--- src/rtl/sm3_pkg.sv ---
// Shared types and constants for the SM3 message-input arbiter.
//   arb_st_t      : arbiter FSM state encoding
//   ARB_N_REQ_MAX : largest supported requester count
package sm3_pkg;

  typedef enum logic [1:0] {
    IDLE = 2'd0,
    STRM = 2'd1,
    WAIT = 2'd2
  } arb_st_t;

  localparam int ARB_N_REQ_MAX = 8;

endpackage

--- src/rtl/sm3_msg_if.sv ---
// Message-input bus between the arbiter and the SM3 pad stage.
//   d        : beat data
//   vld_byte : byte valid, meaningful on the last beat
//   vld      : beat valid
//   lst      : last beat of the message
//   rdy      : pad can take the beat
// Handshake: a beat moves exactly on a cycle where vld && rdy are both 1.
// vld does not wait for rdy, and once vld is raised the beat is held
// unchanged until it is taken.
interface sm3_msg_if #(
  parameter int DW = 32
);
  logic [DW-1:0]   d;
  logic [DW/8-1:0] vld_byte;
  logic            vld;
  logic            lst;
  logic            rdy;

  modport arb (output d, vld_byte, vld, lst, input rdy);
  modport pad (input d, vld_byte, vld, lst, output rdy);
endinterface

--- src/rtl/sm3_rr_pick.sv ---
// Combinational round-robin picker.
//   req : request vector, one bit per requester
//   ptr : highest-priority requester this round
//   any : at least one request is set
//   idx : first set request found scanning ptr, ptr+1, ... wrapping at N_REQ
module sm3_rr_pick #(
  parameter int N_REQ = 4,
  parameter int IW    = $clog2(N_REQ)
) (
  input  logic [N_REQ-1:0] req,
  input  logic [IW-1:0]    ptr,
  output logic             any,
  output logic [IW-1:0]    idx
);

  // The vector is doubled so the wrap-around becomes a plain linear scan of
  // the window [ptr, ptr+N_REQ).
  logic [2*N_REQ-1:0] dbl;
  logic               found;

  always_comb begin
    dbl   = {req, req};
    any   = |req;
    idx   = '0;
    found = 1'b0;
    for (int j = 0; j < 2 * N_REQ; j++) begin
      if (!found && (j >= int'(ptr)) && (j < int'(ptr) + N_REQ) && dbl[j]) begin
        found = 1'b1;
        idx   = IW'(j % N_REQ);
      end
    end
  end

endmodule

--- src/rtl/sm3_msg_arb.sv ---
// Round-robin arbiter sharing one SM3 core among N_REQ message sources.
// A requester owns the pad input for a whole message. The grant is released
// on the accepted last beat, or on the following cmprss_done_i pulse when
// WAIT_DONE_EN=1.
//   req_d_i / req_vld_byte_i / req_vld_i / req_lst_i : requester channels
//   req_rdy_o      : per-requester beat accept, only the owner can see 1
//   msg_inpt_*_o   : beat presented to the pad, muxed from the owner
//   msg_inpt_rdy_i : pad ready
//   cmprss_done_i  : digest-valid pulse for the current message
//   gnt_id_o       : current or most recent owner, used for digest routing
//   busy_o         : arbiter is not idle
module sm3_msg_arb
  import sm3_pkg::*;
#(
  parameter int N_REQ        = 4,
  parameter int INPT_DW      = 32,
  parameter int WAIT_DONE_EN = 1
) (
  input  logic                       clk,
  input  logic                       rst,
  input  logic [N_REQ*INPT_DW-1:0]   req_d_i,
  input  logic [N_REQ*INPT_DW/8-1:0] req_vld_byte_i,
  input  logic [N_REQ-1:0]           req_vld_i,
  input  logic [N_REQ-1:0]           req_lst_i,
  output logic [N_REQ-1:0]           req_rdy_o,
  output logic [INPT_DW-1:0]         msg_inpt_d_o,
  output logic [INPT_DW/8-1:0]       msg_inpt_vld_byte_o,
  output logic                       msg_inpt_vld_o,
  output logic                       msg_inpt_lst_o,
  input  logic                       msg_inpt_rdy_i,
  input  logic                       cmprss_done_i,
  output logic [$clog2(N_REQ)-1:0]   gnt_id_o,
  output logic                       busy_o
);

  localparam int IW = $clog2(N_REQ);
  localparam int BW = INPT_DW / 8;

  arb_st_t       state, state_nxt;
  logic [IW-1:0] gnt_id, rr_ptr, pick_idx;
  logic          pick_any;
  logic          gnt_vld, gnt_lst, msg_end;
  logic          out_vld, out_lst;
  logic [N_REQ-1:0] rdy_vec;

  sm3_msg_if #(.DW(INPT_DW)) pad_if ();

  sm3_rr_pick #(.N_REQ(N_REQ), .IW(IW)) u_pick (
    .req (req_vld_i),
    .ptr (rr_ptr),
    .any (pick_any),
    .idx (pick_idx)
  );

  assign gnt_vld = req_vld_i[gnt_id];
  assign gnt_lst = req_lst_i[gnt_id];
  assign msg_end = (state == STRM) && gnt_vld && gnt_lst && msg_inpt_rdy_i;

  // State register
  always_ff @(posedge clk or posedge rst) begin
    if (rst) state <= IDLE;
    else     state <= state_nxt;
  end

  // Next state. A done pulse seen in IDLE or STRM (including the cycle the
  // last beat is taken) is deliberately ignored; WAIT needs its own pulse.
  always_comb begin
    state_nxt = state;
    case (state)
      IDLE: if (pick_any) state_nxt = STRM;
      STRM: if (msg_end)  state_nxt = (WAIT_DONE_EN != 0) ? WAIT : IDLE;
      WAIT: if (cmprss_done_i) state_nxt = IDLE;
      default: state_nxt = IDLE;
    endcase
  end

  // Grant and round-robin pointer. The pointer moves only on a completed
  // message, so an aborted message does not cost its owner its turn.
  always_ff @(posedge clk or posedge rst) begin
    if (rst) begin
      gnt_id <= '0;
      rr_ptr <= '0;
    end else begin
      if (state == IDLE && pick_any) gnt_id <= pick_idx;
      if (msg_end) rr_ptr <= (gnt_id == IW'(N_REQ - 1)) ? '0 : gnt_id + 1'b1;
    end
  end

  // Outputs
  always_comb begin
    out_vld = 1'b0;
    out_lst = 1'b0;
    rdy_vec = '0;
    if (state == STRM) begin
      out_vld         = gnt_vld;
      out_lst         = gnt_lst;
      rdy_vec[gnt_id] = msg_inpt_rdy_i;
    end
  end

  assign pad_if.d        = req_d_i[int'(gnt_id) * INPT_DW +: INPT_DW];
  assign pad_if.vld_byte = req_vld_byte_i[int'(gnt_id) * BW +: BW];
  assign pad_if.vld      = out_vld;
  assign pad_if.lst      = out_lst;
  assign pad_if.rdy      = msg_inpt_rdy_i;

  assign msg_inpt_d_o        = pad_if.d;
  assign msg_inpt_vld_byte_o = pad_if.vld_byte;
  assign msg_inpt_vld_o      = pad_if.vld;
  assign msg_inpt_lst_o      = pad_if.lst;
  assign req_rdy_o           = pad_if.rdy ? rdy_vec : '0;
  assign gnt_id_o            = gnt_id;
  assign busy_o              = (state != IDLE);

endmodule

--- config.mk ---
export PLATFORM = asap7
export DESIGN_NAME = sm3_msg_arb
export DESIGN_NICKNAME = d
export VERILOG_FILES = /design/src/rtl/sm3_pkg.sv /design/src/rtl/sm3_msg_if.sv /design/src/rtl/sm3_rr_pick.sv /design/src/rtl/sm3_msg_arb.sv
export SDC_FILE = /design/constraint.sdc
export NUM_CORES = 1
export LEC_CHECK = 0
export ABC_CLOCK_PERIOD_IN_PS = 600
export BUFFER_PORTS_ARGS = -buffer_cell BUFx2_ASAP7_75t_R
export CELL_PAD_IN_SITES_DETAIL_PLACEMENT = 1
export CELL_PAD_IN_SITES_GLOBAL_PLACEMENT = 2
export CORE_MARGIN = 1
export CORE_UTILIZATION = 21
export CORNER = TC
export CTS_CLUSTER_DIAMETER = 8
export DETAILED_ROUTE_END_ITERATION = 16
export PLACE_DENSITY_LB_ADDON = 0.1
export SLEW_MARGIN = 5
export SYNTH_ARGS = -nofsm -noshare
export SYNTH_HDL_FRONTEND = slang
export SYNTH_SLANG_ARGS = --single-unit
--- constraint.sdc ---
# times in ps, capacitances in fF
create_clock -name clk -period 600 [get_ports clk]
set_input_delay 90 -clock clk [delete_from_list [all_inputs] [get_ports clk]]
set_output_delay 90 -clock clk [all_outputs]
set_load 1 [all_outputs]
==> out/qor.txt, run 1 <==
DRT
--------------------------------------------------------------------------------
Wire length on M2 .................................................       426 um
M3 wire length ....................................................       456 um
DRT antenna net count .............................................            0
Overall via count from detail_route ...............................         3399
Average wire per standard cell ....................................      2.00 um
Number of vias per cell ...........................................         5.91
Count of TritonRoute iterations in the first routing pass .........            2
Initial DRC Count .................................................           37
M4 WL .............................................................        85 um
Post-detailed-route DRC marker count ..............................            0
Routed WL .........................................................      1.15 mm

CTS
--------------------------------------------------------------------------------
Post-CTS Hold Fix Bufs ............................................            0
H-tree levels .....................................................            1
Clock tree root buffer cell .......................................        BUFx4
Number of clock sinks .............................................            6
Clock Latency Late Sink ...........................................        45 ps
Count of cells resized by post-cts repair .........................            0
Clock tree from TritonCTS .........................................        built
Buffers inserted during post-CTS setup optimization ...............            0
Clk slew on worst S/H paths .......................................        11 ps
Number of clock buffers inserted by TritonCTS .....................            3
Maximum count of clock buffers along a single path ................            2

SETUP PATH
--------------------------------------------------------------------------------
Endpoint of the worst register-to-register path ...................    rr_ptr[0]
Data required time at the worst endpoint ..........................       510 ps
Worst Setup Start Kind ............................................         flop
Worst path cell trace ............................................. BUFx3 > AND2x2 > AO21x1 > OR2x2 > OA21x2 > BUFx2
Crit Path Category ................................................ flop to output port
Longest individual stage delay on the worst path ..................        69 ps
Worst Path Max Fanout .............................................           84
Worst reg-to-reg setup slack ......................................       232 ps
Number of cells on the worst reg-to-reg path ......................            6
Worst flop-to-flop path startpoint ................................  gnt_id_o[1]
Arrival time worst endpoint .......................................       351 ps
CP max-delay cell .................................................        BUFx3
Crit path capture type ............................................  output port

STA
--------------------------------------------------------------------------------
Number of pins exceeding their max-slew limit in the final report .            0
Unrepaired setup endpoints after global routing ...................        false
Share of the clock period used by the worst path ..................        73.6%
Fmax ..............................................................     2.27 GHz
Number of hold violations in the final report .....................            0
Transition time of the tightest slew-check pin ....................       299 ps
Setup violators final .............................................            0
Final clock skew ..................................................     0.936 ps
Max-slew headroom .................................................        6.42%
Aggregate negative setup slack ....................................         0 ps
Period minus WS final .............................................       441 ps

GLOBAL ROUTING
--------------------------------------------------------------------------------
First-pass GRT wire length ........................................      1.76 mm
Via count of the first global-routing pass ........................         3510
GRT Util Overall ..................................................        7.24%
Maximum number of pins on one net before global-route repair ......           85
Overall overflow remaining after global route .....................            0

RUN STATUS
--------------------------------------------------------------------------------
Outcome ........................................................... complete, no violations

LAYOUT
--------------------------------------------------------------------------------
Filler instances ..................................................          962
Area Overhead vs Synth ............................................        55.1%
Final core utilization ............................................        33.8%
Leading cell type in the layout, fill and taps excluded ...........        BUFx2
Summed area of non-filler cells in the final layout ...............     44.5 um2
Final Instance Count excl. Fillers ................................          575
Multi-input combinational cell area ...............................     23.8 um2
Layout cell share with drive strength beyond 1 ....................        74.3%
Sequential standard cell area .....................................     2.27 um2
Number of nets in the finished design .............................          649
Diodes inserted ...................................................            0
Highest-count cells in the layout ignoring fill and taps .......... BUFx2 (200), AO21x1 (78), AND2x2 (75)

SYNTH
--------------------------------------------------------------------------------
Distinct cell type count of the synthesized netlist ...............           21
Register bit total from synthesis .................................            6
Netlist area before placement .....................................     28.7 um2
Synthesized netlist cell count ....................................          306
Sequential cell area fraction in the yosys report .................        7.93%
Synthesis Warnings ................................................            1
Mapped Avg Cell Area ..............................................   0.0938 um2

POWER AND IR DROP
--------------------------------------------------------------------------------
Maximum ir drop on the vdd rail ...................................    0.00343 V
Leakage power of the design .......................................      37.2 nW
Power density relative to cell area ...............................  9890 mW/mm2

FLOORPLANNING
--------------------------------------------------------------------------------
Die Y-Extent ......................................................      13.7 um
I/O pins ..........................................................          201
Row count .........................................................           42
Chip Width ........................................................      13.7 um
Standard cell core area ...........................................      132 um2
Total Die Area ....................................................      187 um2
Initial core utilization ..........................................        21.8%

PLACE
--------------------------------------------------------------------------------
Placed Cells incl. Taps ...........................................          572
Number of buffers inserted by port buffering ......................          200
Routability cong. .................................................        0.554
Dpl cell area .....................................................     44.2 um2
DP Wirelength .....................................................       953 um

JOB
--------------------------------------------------------------------------------
Max-cap check violation count .....................................            0

WORST HOLD PATH
--------------------------------------------------------------------------------
Classification of the worst-slack hold path ....................... input port to async pin

cells by family after synthesis:
| group | count (synthesis) | synth area share (%) |
|---|---|---|
| buffers and inverters | 38 | 8.84 |
| AOI/OAI and AO/OA | 124 | 40.8 |
| xor gates and xnor gates | 1 | 0.559 |
| other | 1 | 0.152 |
| DFF | 6 | 7.93 |
| and+or+nand+nor | 136 | 41.8 |
worst max-delay path: cells and delay by family, from the launching register on:
family / cells / cell delay [ps]
AO/OA/AOI/OAI: 2 / 41
buffers and inverters: 2 / 89
flip-flops: 1 / 63
AND/OR/NAND/NOR: 2 / 80
how the worst max path moves through the flow:
stage                      from  slack (ps)                to  cells after the start
floorplan           gnt_id_o[1]         277  msg_inpt_d_o[13]                      6
global placement    gnt_id_o[0]         216  msg_inpt_d_o[28]                      4
detailed placement  gnt_id_o[0]         208  msg_inpt_d_o[20]                      4
CTS                 gnt_id_o[0]         160  msg_inpt_d_o[20]                      4
global route        gnt_id_o[0]         137  msg_inpt_d_o[31]                      4
finish              gnt_id_o[1]         159  msg_inpt_d_o[15]                      6
per-stage QoR:
| step | hold slack (ps) | setup WS, ps | power, mW |
|---|---|---|---|
| floorplan | 72.6 | 277 | 0.339 |
| global placement | 76.7 | 216 | 0.433 |
| detailed placement | 78.9 | 208 | 0.434 |
| CTS | 55.8 | 160 | 0.447 |
| global route | 56.2 | 137 | 0.466 |
| finish | 55.6 | 159 | 0.440 |
power breakdown:
part / switching, mW / internal [mW] / total [mW]
combinational: 0.158 / 0.237 / 0.395
sequential: 0.0120 / 0.0202 / 0.0323
clock: 0.00381 / 0.00889 / 0.0127
total: 0.174 / 0.266 / 0.440
synthesized netlist by cell type:
cell / instances / area [um2]
AND3x1: 6 / 0.525
INVx1: 12 / 0.525
AO21x1: 78 / 6.82
TIEHIx1: 1 / 0.0437
XOR2x2: 1 / 0.160
BUFx4f: 1 / 0.117
OR5x2: 1 / 0.131
AND2x2: 75 / 6.56
DFFASRHQNx1: 6 / 2.27
NOR2x1: 4 / 0.350
AOI22x1: 1 / 0.146
OR2x2: 36 / 3.15
NAND2x1: 10 / 0.875
OR3x1: 2 / 0.175
OR5x1: 1 / 0.117
OR4x1: 1 / 0.102
BUFx2: 24 / 1.75
OA211x2: 4 / 0.467
OA222x2: 1 / 0.175
BUFx6f: 1 / 0.146
OA21x2: 40 / 4.08
state kept, by name, summed over array words and instances, names as in the netlist:
register  cells
rr_ptr        2
gnt_id_o      2
state         2
area by class of cell:
| cell class | count | area share, % |
|---|---|---|
| multi-input cells | 261 | 53.6 |
| repair buffers | 203 | 33.3 |
| well taps | 84 | 5.50 |
| flip-flops and latches | 6 | 5.11 |
| inverters | 12 | 1.21 |
| clock buffers | 3 | 0.688 |
| tie cells | 6 | 0.590 |
per-layer routing:
layer	global-route usage (%)	share of wire, %	vias to the layer above
M1	-	-	1391
M2	15.1	37	1606
M3	12.2	40	252
M4	2.02	7.4	150
M5	6.72	16	0
M6	0	0	0
M7	0	0	-
Note: power is estimated with default switching activity, not from simulation.
==> run 2, diff against run 1 <==
--- a/config.mk
+++ b/config.mk
@@ -5,12 +5,12 @@
 export SDC_FILE = /design/constraint.sdc
 export NUM_CORES = 1
 export LEC_CHECK = 0
-export ABC_CLOCK_PERIOD_IN_PS = 600
+export ABC_CLOCK_PERIOD_IN_PS = 410
 export BUFFER_PORTS_ARGS = -buffer_cell BUFx2_ASAP7_75t_R
 export CELL_PAD_IN_SITES_DETAIL_PLACEMENT = 1
 export CELL_PAD_IN_SITES_GLOBAL_PLACEMENT = 2
 export CORE_MARGIN = 1
-export CORE_UTILIZATION = 21
+export CORE_UTILIZATION = 20
 export CORNER = TC
 export CTS_CLUSTER_DIAMETER = 8
 export DETAILED_ROUTE_END_ITERATION = 16
==> constraint.sdc (replaced) <==
# times in ps, capacitances in fF
create_clock -name clk -period 410 [get_ports clk]
set_input_delay 61.5 -clock clk [delete_from_list [all_inputs] [get_ports clk]]
set_output_delay 61.5 -clock clk [all_outputs]
set_load 1 [all_outputs]
==> run 2 against run 1 <==
  * Setup slack got worse by 110 ps
  * Register-to-register slack got worse by 130 ps
  * Combinational power increased by 49%
  * Clock-buffer cell count unchanged
  * Via count increased by 1.8%
  * Sequential share of layout area decreased by 0.053 points
  * Largest cell class unchanged
==> out/qor.txt, run 2 (same netlist as run 1, synthesis figures left out) <==
STA
--------------------------------------------------------------------------------
Max-slew headroom .................................................        67.2%   +61 points
Final clock skew ..................................................      1.70 ps   +0.769 ps
Setup violators final .............................................            0   unchanged
Fmax ..............................................................     2.77 GHz
Unrepaired setup endpoints after global routing ...................        false
Worst hold-check slack ............................................      25.9 ps   -29.7 ps
Period minus WS final .............................................       361 ps
Aggregate negative setup slack ....................................         0 ps   unchanged
Number of pins exceeding their max-slew limit in the final report .            0   unchanged
Share of the clock period used by the worst path ..................        88.0%
Number of hold violations in the final report .....................            0   unchanged
Worst Slack Setup Final ...........................................      49.1 ps   -110 ps
Transition time of the tightest slew-check pin ....................       105 ps   -194 ps

LAYOUT
--------------------------------------------------------------------------------
Summed area of non-filler cells in the final layout ...............     45.0 um2   +1.0%
Multi-input combinational cell area ...............................     23.8 um2   unchanged
Diodes inserted ...................................................            0   unchanged
Filler instances ..................................................          970   +0.83%
Leading cell type in the layout, fill and taps excluded ...........        BUFx2
Highest-count cells in the layout ignoring fill and taps .......... BUFx2 (200), AO21x1 (78), AND2x2 (75)
Area Overhead vs Synth ............................................        56.8%
Layout cell share with drive strength beyond 1 ....................        74.4%   +0.10 points
Number of nets in the finished design .............................          651   +0.31%
Sequential standard cell area .....................................     2.27 um2   unchanged

DRT
--------------------------------------------------------------------------------
Number of vias per cell ...........................................         5.96   +0.74%
Average wire per standard cell ....................................      2.02 um   +0.95%
Count of TritonRoute iterations in the first routing pass .........            2   unchanged
Post-detailed-route DRC marker count ..............................            0   unchanged
Overall via count from detail_route ...............................         3460   +1.8%
Initial DRC Count .................................................           22   -41%
Routed WL .........................................................      1.17 mm   +2.0%
DRT antenna net count .............................................            0   unchanged

CTS
--------------------------------------------------------------------------------
Clock tree from TritonCTS .........................................        built
Clock Latency Late Sink ...........................................        45 ps   about the same
Maximum count of clock buffers along a single path ................            2   unchanged
Number of clock buffers inserted by TritonCTS .....................            3   unchanged
Number of clock sinks .............................................            6   unchanged
Clk slew on worst S/H paths .......................................        12 ps   about the same
Count of cells resized by post-cts repair .........................            0   unchanged
H-tree levels .....................................................            1   unchanged
Buffers inserted during post-CTS setup optimization ...............            0   unchanged
Post-CTS Hold Fix Bufs ............................................            0   unchanged
Clock tree root buffer cell .......................................        BUFx4

POWER AND IR DROP
--------------------------------------------------------------------------------
Switching Power ...................................................     0.260 mW   +49%
Clock group share of total power ..................................         2.9%   about the same
Power density relative to cell area ............................... 14500 mW/mm2   +46%
Maximum ir drop on the vdd rail ...................................    0.00266 V   -22%
Logic gate share of total power ...................................        90.6%   +0.8 points
Leakage power of the design .......................................      37.7 nW   +1.5%
Flop pwr share ....................................................         6.5%   -0.8 points
Internal power contribution .......................................     0.391 mW   +47%
Net Sw Frac .......................................................        39.9%   +0.38 points
Design Power ......................................................     0.651 mW   +48%

SETUP PATH
--------------------------------------------------------------------------------
Worst reg-to-reg setup slack ......................................       102 ps   -130 ps
Number of cells on the worst reg-to-reg path ......................            6   unchanged
Worst flop-to-flop path startpoint ................................  gnt_id_o[1]
Crit path capture type ............................................  output port
Worst Path Max Fanout .............................................           84   unchanged
Worst Setup Start Kind ............................................         flop
Arrival time worst endpoint .......................................       299 ps   -52 ps
Endpoint of the worst register-to-register path ...................    rr_ptr[0]
Data required time at the worst endpoint ..........................       349 ps   -162 ps
Crit Path Category ................................................ flop to output port

JOB
--------------------------------------------------------------------------------
Max-cap check violation count .....................................            0   unchanged

PLACE
--------------------------------------------------------------------------------
Routability cong. .................................................        0.555   +0.16%
Number of buffers inserted by port buffering ......................          200   unchanged
Worst slack at placement ..........................................       100 ps   -108 ps
DP Wirelength .....................................................       947 um   -0.59%
Dpl cell area .....................................................     44.7 um2   +1.1%

FLOORPLANNING
--------------------------------------------------------------------------------
Die Y-Extent ......................................................      14.0 um   +2.1%
Total Die Area ....................................................      195 um2   +4.3%
Standard cell core area ...........................................      142 um2   +7.7%
Initial core utilization ..........................................        20.2%   -1.6 points
Chip Width ........................................................      14.0 um   +2.1%
I/O pins ..........................................................          201   unchanged
Row count .........................................................           44   +4.8%

GLOBAL ROUTING
--------------------------------------------------------------------------------
First-pass GRT wire length ........................................      1.79 mm   +1.4%
Via count of the first global-routing pass ........................         3640   +3.7%
GRT Util Overall ..................................................        7.13%   -0.10 points
Overall overflow remaining after global route .....................            0   unchanged
Maximum number of pins on one net before global-route repair ......           85   unchanged

WORST HOLD PATH
--------------------------------------------------------------------------------
Classification of the worst-slack hold path ....................... input port to async pin

RUN STATUS
--------------------------------------------------------------------------------
Outcome ........................................................... complete, no violations

==> run 2: cell types whose count changed in the layout (fill, tap and decap cells not counted) <==
cell / delta
BUFx6f: +3
BUFx3: -1
==> run 2: worst max-delay path, cell delays in order (launching register included) <==
cell	delay, ps
DFFASRHQNx1	67
BUFx6f	51
AND2x2	41
AO21x1	22
OR2x2	23
OA21x2	17
BUFx2	20
==> run 2: worst max-delay path by stage <==
stage                             end   startpoint  slack [ps]  depth (start not counted)
2_1_floorplan        msg_inpt_d_o[13]  gnt_id_o[1]         116                          6
3_3_place_gp                rr_ptr[0]  gnt_id_o[1]         100                          6
3_5_place_dp   msg_inpt_vld_byte_o[3]  gnt_id_o[0]         100                          4
4_1_cts        msg_inpt_vld_byte_o[3]  gnt_id_o[0]          51                          4
5_1_grt              msg_inpt_d_o[31]  gnt_id_o[1]          38                          6
6_report             msg_inpt_d_o[31]  gnt_id_o[1]          49                          6
==> run 2: through the flow <==
step | std cells | utilization (%)
floorplan | 311 | -
global placement | 578 | 31.5
detailed placement | 578 | 31.5
CTS | 581 | 31.7
global route | 581 | 31.7
finish | 581 | 31.7
==> run 2: cell type report <==
type,count,area share [%]
multi-input cells,261,53.0
repair buffers,205,33.8
well taps,88,5.71
flip-flops and latches,6,5.06
inverters,12,1.20
clock buffers,3,0.681
tie cells,6,0.583
==> run 2: routing by layer <==
metal  GRT usage (%)  vias up  part of all wire, %  wire length (um)
M5              4.91        0                   12               142
M7                 0        -                    0                 0
M3              13.0      245                   41               476
M4              2.90      120                   10               117
M2              14.3     1700                   37               437
M1                 -     1395                    -                 -
M6                 0        0                    0                 0
==> run 2: power groups by stage <==
| stage | clock network [mW] | logic (mW) | registers (mW) |
|---|---|---|---|
| finish | 0.0192 | 0.589 | 0.0422 |
| global route | 0.0204 | 0.626 | 0.0435 |
| CTS | 0.0193 | 0.601 | 0.0426 |
| detailed placement | 0 | 0.600 | 0.0431 |
| global placement | 0 | 0.599 | 0.0426 |
| floorplan | 0 | 0.457 | 0.0394 |
==> run 3, diff against run 2 <==
--- a/config.mk
+++ b/config.mk
@@ -15,6 +15,7 @@
 export CTS_CLUSTER_DIAMETER = 8
 export DETAILED_ROUTE_END_ITERATION = 16
 export PLACE_DENSITY_LB_ADDON = 0.1
+export RECOVER_POWER = 25
 export SLEW_MARGIN = 5
 export SYNTH_ARGS = -nofsm -noshare
 export SYNTH_HDL_FRONTEND = slang
==> run 3 against run 2 <==
  * Sequential power hardly changed
  * Sequential cell count stayed put
  * Power is essentially flat
  * Clock power about the same
  * Final cell count unchanged
  * Register-to-register slack barely moved
  * Critical path depth did not move
  * Global-route usage stayed put
  * Worst hold slack is essentially flat
  * Critical endpoint unchanged
  * Highest routed layer unchanged
==> out/qor.txt, run 3 (same netlist as run 1, synthesis figures left out) <==
RUN STATUS
--------------------------------------------------------------------------------
Outcome ........................................................... complete, no violations

LAYOUT
--------------------------------------------------------------------------------
Diodes inserted ...................................................            0   unchanged
Leading cell type in the layout, fill and taps excluded ...........        BUFx2
Highest-count cells in the layout ignoring fill and taps .......... BUFx2 (201), AO21x1 (78), AND2x2 (75)
Number of nets in the finished design .............................          651   unchanged
Layout cell share with drive strength beyond 1 ....................        74.4%   unchanged
Area Overhead vs Synth ............................................        56.7%   about the same
Final Instance Count excl. Fillers ................................          581   unchanged
Final core utilization ............................................        31.7%   about the same

STA
--------------------------------------------------------------------------------
Setup violators final .............................................            0   unchanged
Period minus WS final .............................................       361 ps   +0.389 ps
Unrepaired setup endpoints after global routing ...................        false
Share of the clock period used by the worst path ..................        88.1%   +0.095 points
Transition time of the tightest slew-check pin ....................       131 ps   +26.3 ps
Fmax ..............................................................     2.77 GHz   -0.11%
Aggregate negative setup slack ....................................         0 ps   unchanged
Final clock skew ..................................................      1.72 ps   +0.0164 ps
Number of hold violations in the final report .....................            0   unchanged
Worst Slack Setup Final ...........................................      48.7 ps   -0.389 ps
Number of pins exceeding their max-slew limit in the final report .            0   unchanged
Max-slew headroom .................................................        58.9%   -8.2 points

PLACE
--------------------------------------------------------------------------------
Routability cong. .................................................        0.555   unchanged
Placed Cells incl. Taps ...........................................          578   unchanged
Number of buffers inserted by port buffering ......................          200   unchanged
DP Wirelength .....................................................       947 um   unchanged
Worst slack at placement ..........................................       100 ps   unchanged

DRT
--------------------------------------------------------------------------------
Initial DRC Count .................................................           23   +4.5%
Highest Signal Layer ..............................................           M5
Overall via count from detail_route ...............................         3462   +0.058%
M4 WL .............................................................       118 um   +0.85%
Post-detailed-route DRC marker count ..............................            0   unchanged
Wire length on M2 .................................................       437 um   unchanged
Number of vias per cell ...........................................         5.96   about the same
Average wire per standard cell ....................................      2.02 um   unchanged
DRT antenna net count .............................................            0   unchanged
Count of TritonRoute iterations in the first routing pass .........            2   unchanged
M3 wire length ....................................................       474 um   -0.42%
Routed WL .........................................................      1.17 mm   unchanged

CTS
--------------------------------------------------------------------------------
Count of cells resized by post-cts repair .........................            0   unchanged
Number of clock sinks .............................................            6   unchanged
Post-CTS Hold Fix Bufs ............................................            0   unchanged
H-tree levels .....................................................            1   unchanged
Clock tree root buffer cell .......................................        BUFx4
Number of clock buffers inserted by TritonCTS .....................            3   unchanged
Maximum count of clock buffers along a single path ................            2   unchanged
Buffers inserted during post-CTS setup optimization ...............            0   unchanged
Clk slew on worst S/H paths .......................................        12 ps   about the same
Clock Latency Late Sink ...........................................        45 ps   about the same
Clock tree from TritonCTS .........................................        built

POWER AND IR DROP
--------------------------------------------------------------------------------
Leakage power of the design .......................................      37.7 nW   about the same
Maximum ir drop on the vdd rail ...................................    0.00266 V   about the same
Power density relative to cell area ............................... 14500 mW/mm2   about the same
Design Power ......................................................     0.651 mW   about the same

SETUP PATH
--------------------------------------------------------------------------------
CP max-delay cell .................................................  DFFASRHQNx1
Arrival time worst endpoint .......................................       300 ps   about the same
Worst Setup Start Kind ............................................         flop
Crit path buf inv count ...........................................            2   unchanged
Crit Path Category ................................................ flop to output port
Cell family with most CP delay .................................... buffers and inverters
Longest individual stage delay on the worst path ..................        67 ps   about the same
Worst flop-to-flop path startpoint ................................  gnt_id_o[1]
Data required time at the worst endpoint ..........................       349 ps   about the same
Crit path from ....................................................  gnt_id_o[1]
Crit path capture type ............................................  output port
Worst path cell trace ............................................. BUFx6f > AND2x2 > AO21x1 > OR2x2 > OA21x2 > BUFx2
Worst Path Max Fanout .............................................           84   unchanged

WORST HOLD PATH
--------------------------------------------------------------------------------
Classification of the worst-slack hold path ....................... input port to async pin

FLOORPLANNING
--------------------------------------------------------------------------------
Total Die Area ....................................................      195 um2   unchanged
Row count .........................................................           44   unchanged
Initial core utilization ..........................................        20.2%   unchanged
Chip Width ........................................................      14.0 um   unchanged
Die Y-Extent ......................................................      14.0 um   unchanged
I/O pins ..........................................................          201   unchanged
Standard cell core area ...........................................      142 um2   unchanged

GLOBAL ROUTING
--------------------------------------------------------------------------------
Via count of the first global-routing pass ........................         3640   unchanged
Maximum number of pins on one net before global-route repair ......           85   unchanged
GRT Util Overall ..................................................        7.13%   unchanged
Overall overflow remaining after global route .....................            0   unchanged
First-pass GRT wire length ........................................      1.79 mm   unchanged

JOB
--------------------------------------------------------------------------------
Max-cap check violation count .....................................            0   unchanged

-- run 3: cell count changes in the layout (fill, tap and decap cells not counted) --
cell / previous run / this run
BUFx2: 200 / 201
BUFx3: 2 / 1
-- run 3: worst paths after layout --
| kind | to | slack, ps | cells past startpoint |
|---|---|---|---|
| min reg2reg | rr_ptr[0] | 79 | 2 |
| max reg2reg | rr_ptr[0] | 102 | 6 |
| max in group asynchronous | rr_ptr[1] | 370 | 2 |
| min | state[0] | 26 | 2 |
| min in group clk | state[1] | 40 | 3 |
| max | msg_inpt_d_o[31] | 49 | 6 |
-- run 3: layout make-up --
class / instances / area, um2
well taps: 88 / 2.57
multi-input cells: 261 / 23.8
fillers: 971 / 96.8
flip-flops and latches: 6 / 2.27
inverters: 12 / 0.539
repair buffers: 205 / 15.2
tie cells: 6 / 0.262
clock buffers: 3 / 0.306
-- run 3: worst register-to-register path, stage by stage (launching register included) --
cell	delay, ps
DFFASRHQNx1	65
BUFx6f	55
NAND2x1	19
OA211x2	41
OR5x2	68
NAND2x1	17
OA21x2	24
-- run 3: routing by layer --
metal | vias up | GRT usage [%]
M3 | 248 | 13.0
M1 | 1395 | -
M2 | 1699 | 14.3
M5 | 0 | 4.91
M4 | 120 | 2.90
M7 | - | 0
M6 | 0 | 0
-- run 3: through the flow --
step | instance area, um2 | hold WS (ps)
floorplan | 28.9 | 53.0
global placement | 44.7 | 73.6
detailed placement | 44.7 | 73.9
CTS | 45.0 | 25.8
global route | 45.0 | 26.1
finish | 45.0 | 25.8
-- run 3: where the power goes --
group,internal (mW),switching [mW],total (mW)
logic,0.348,0.241,0.589
registers,0.0296,0.0125,0.0421
clock network,0.0130,0.00615,0.0192
total,0.391,0.260,0.651
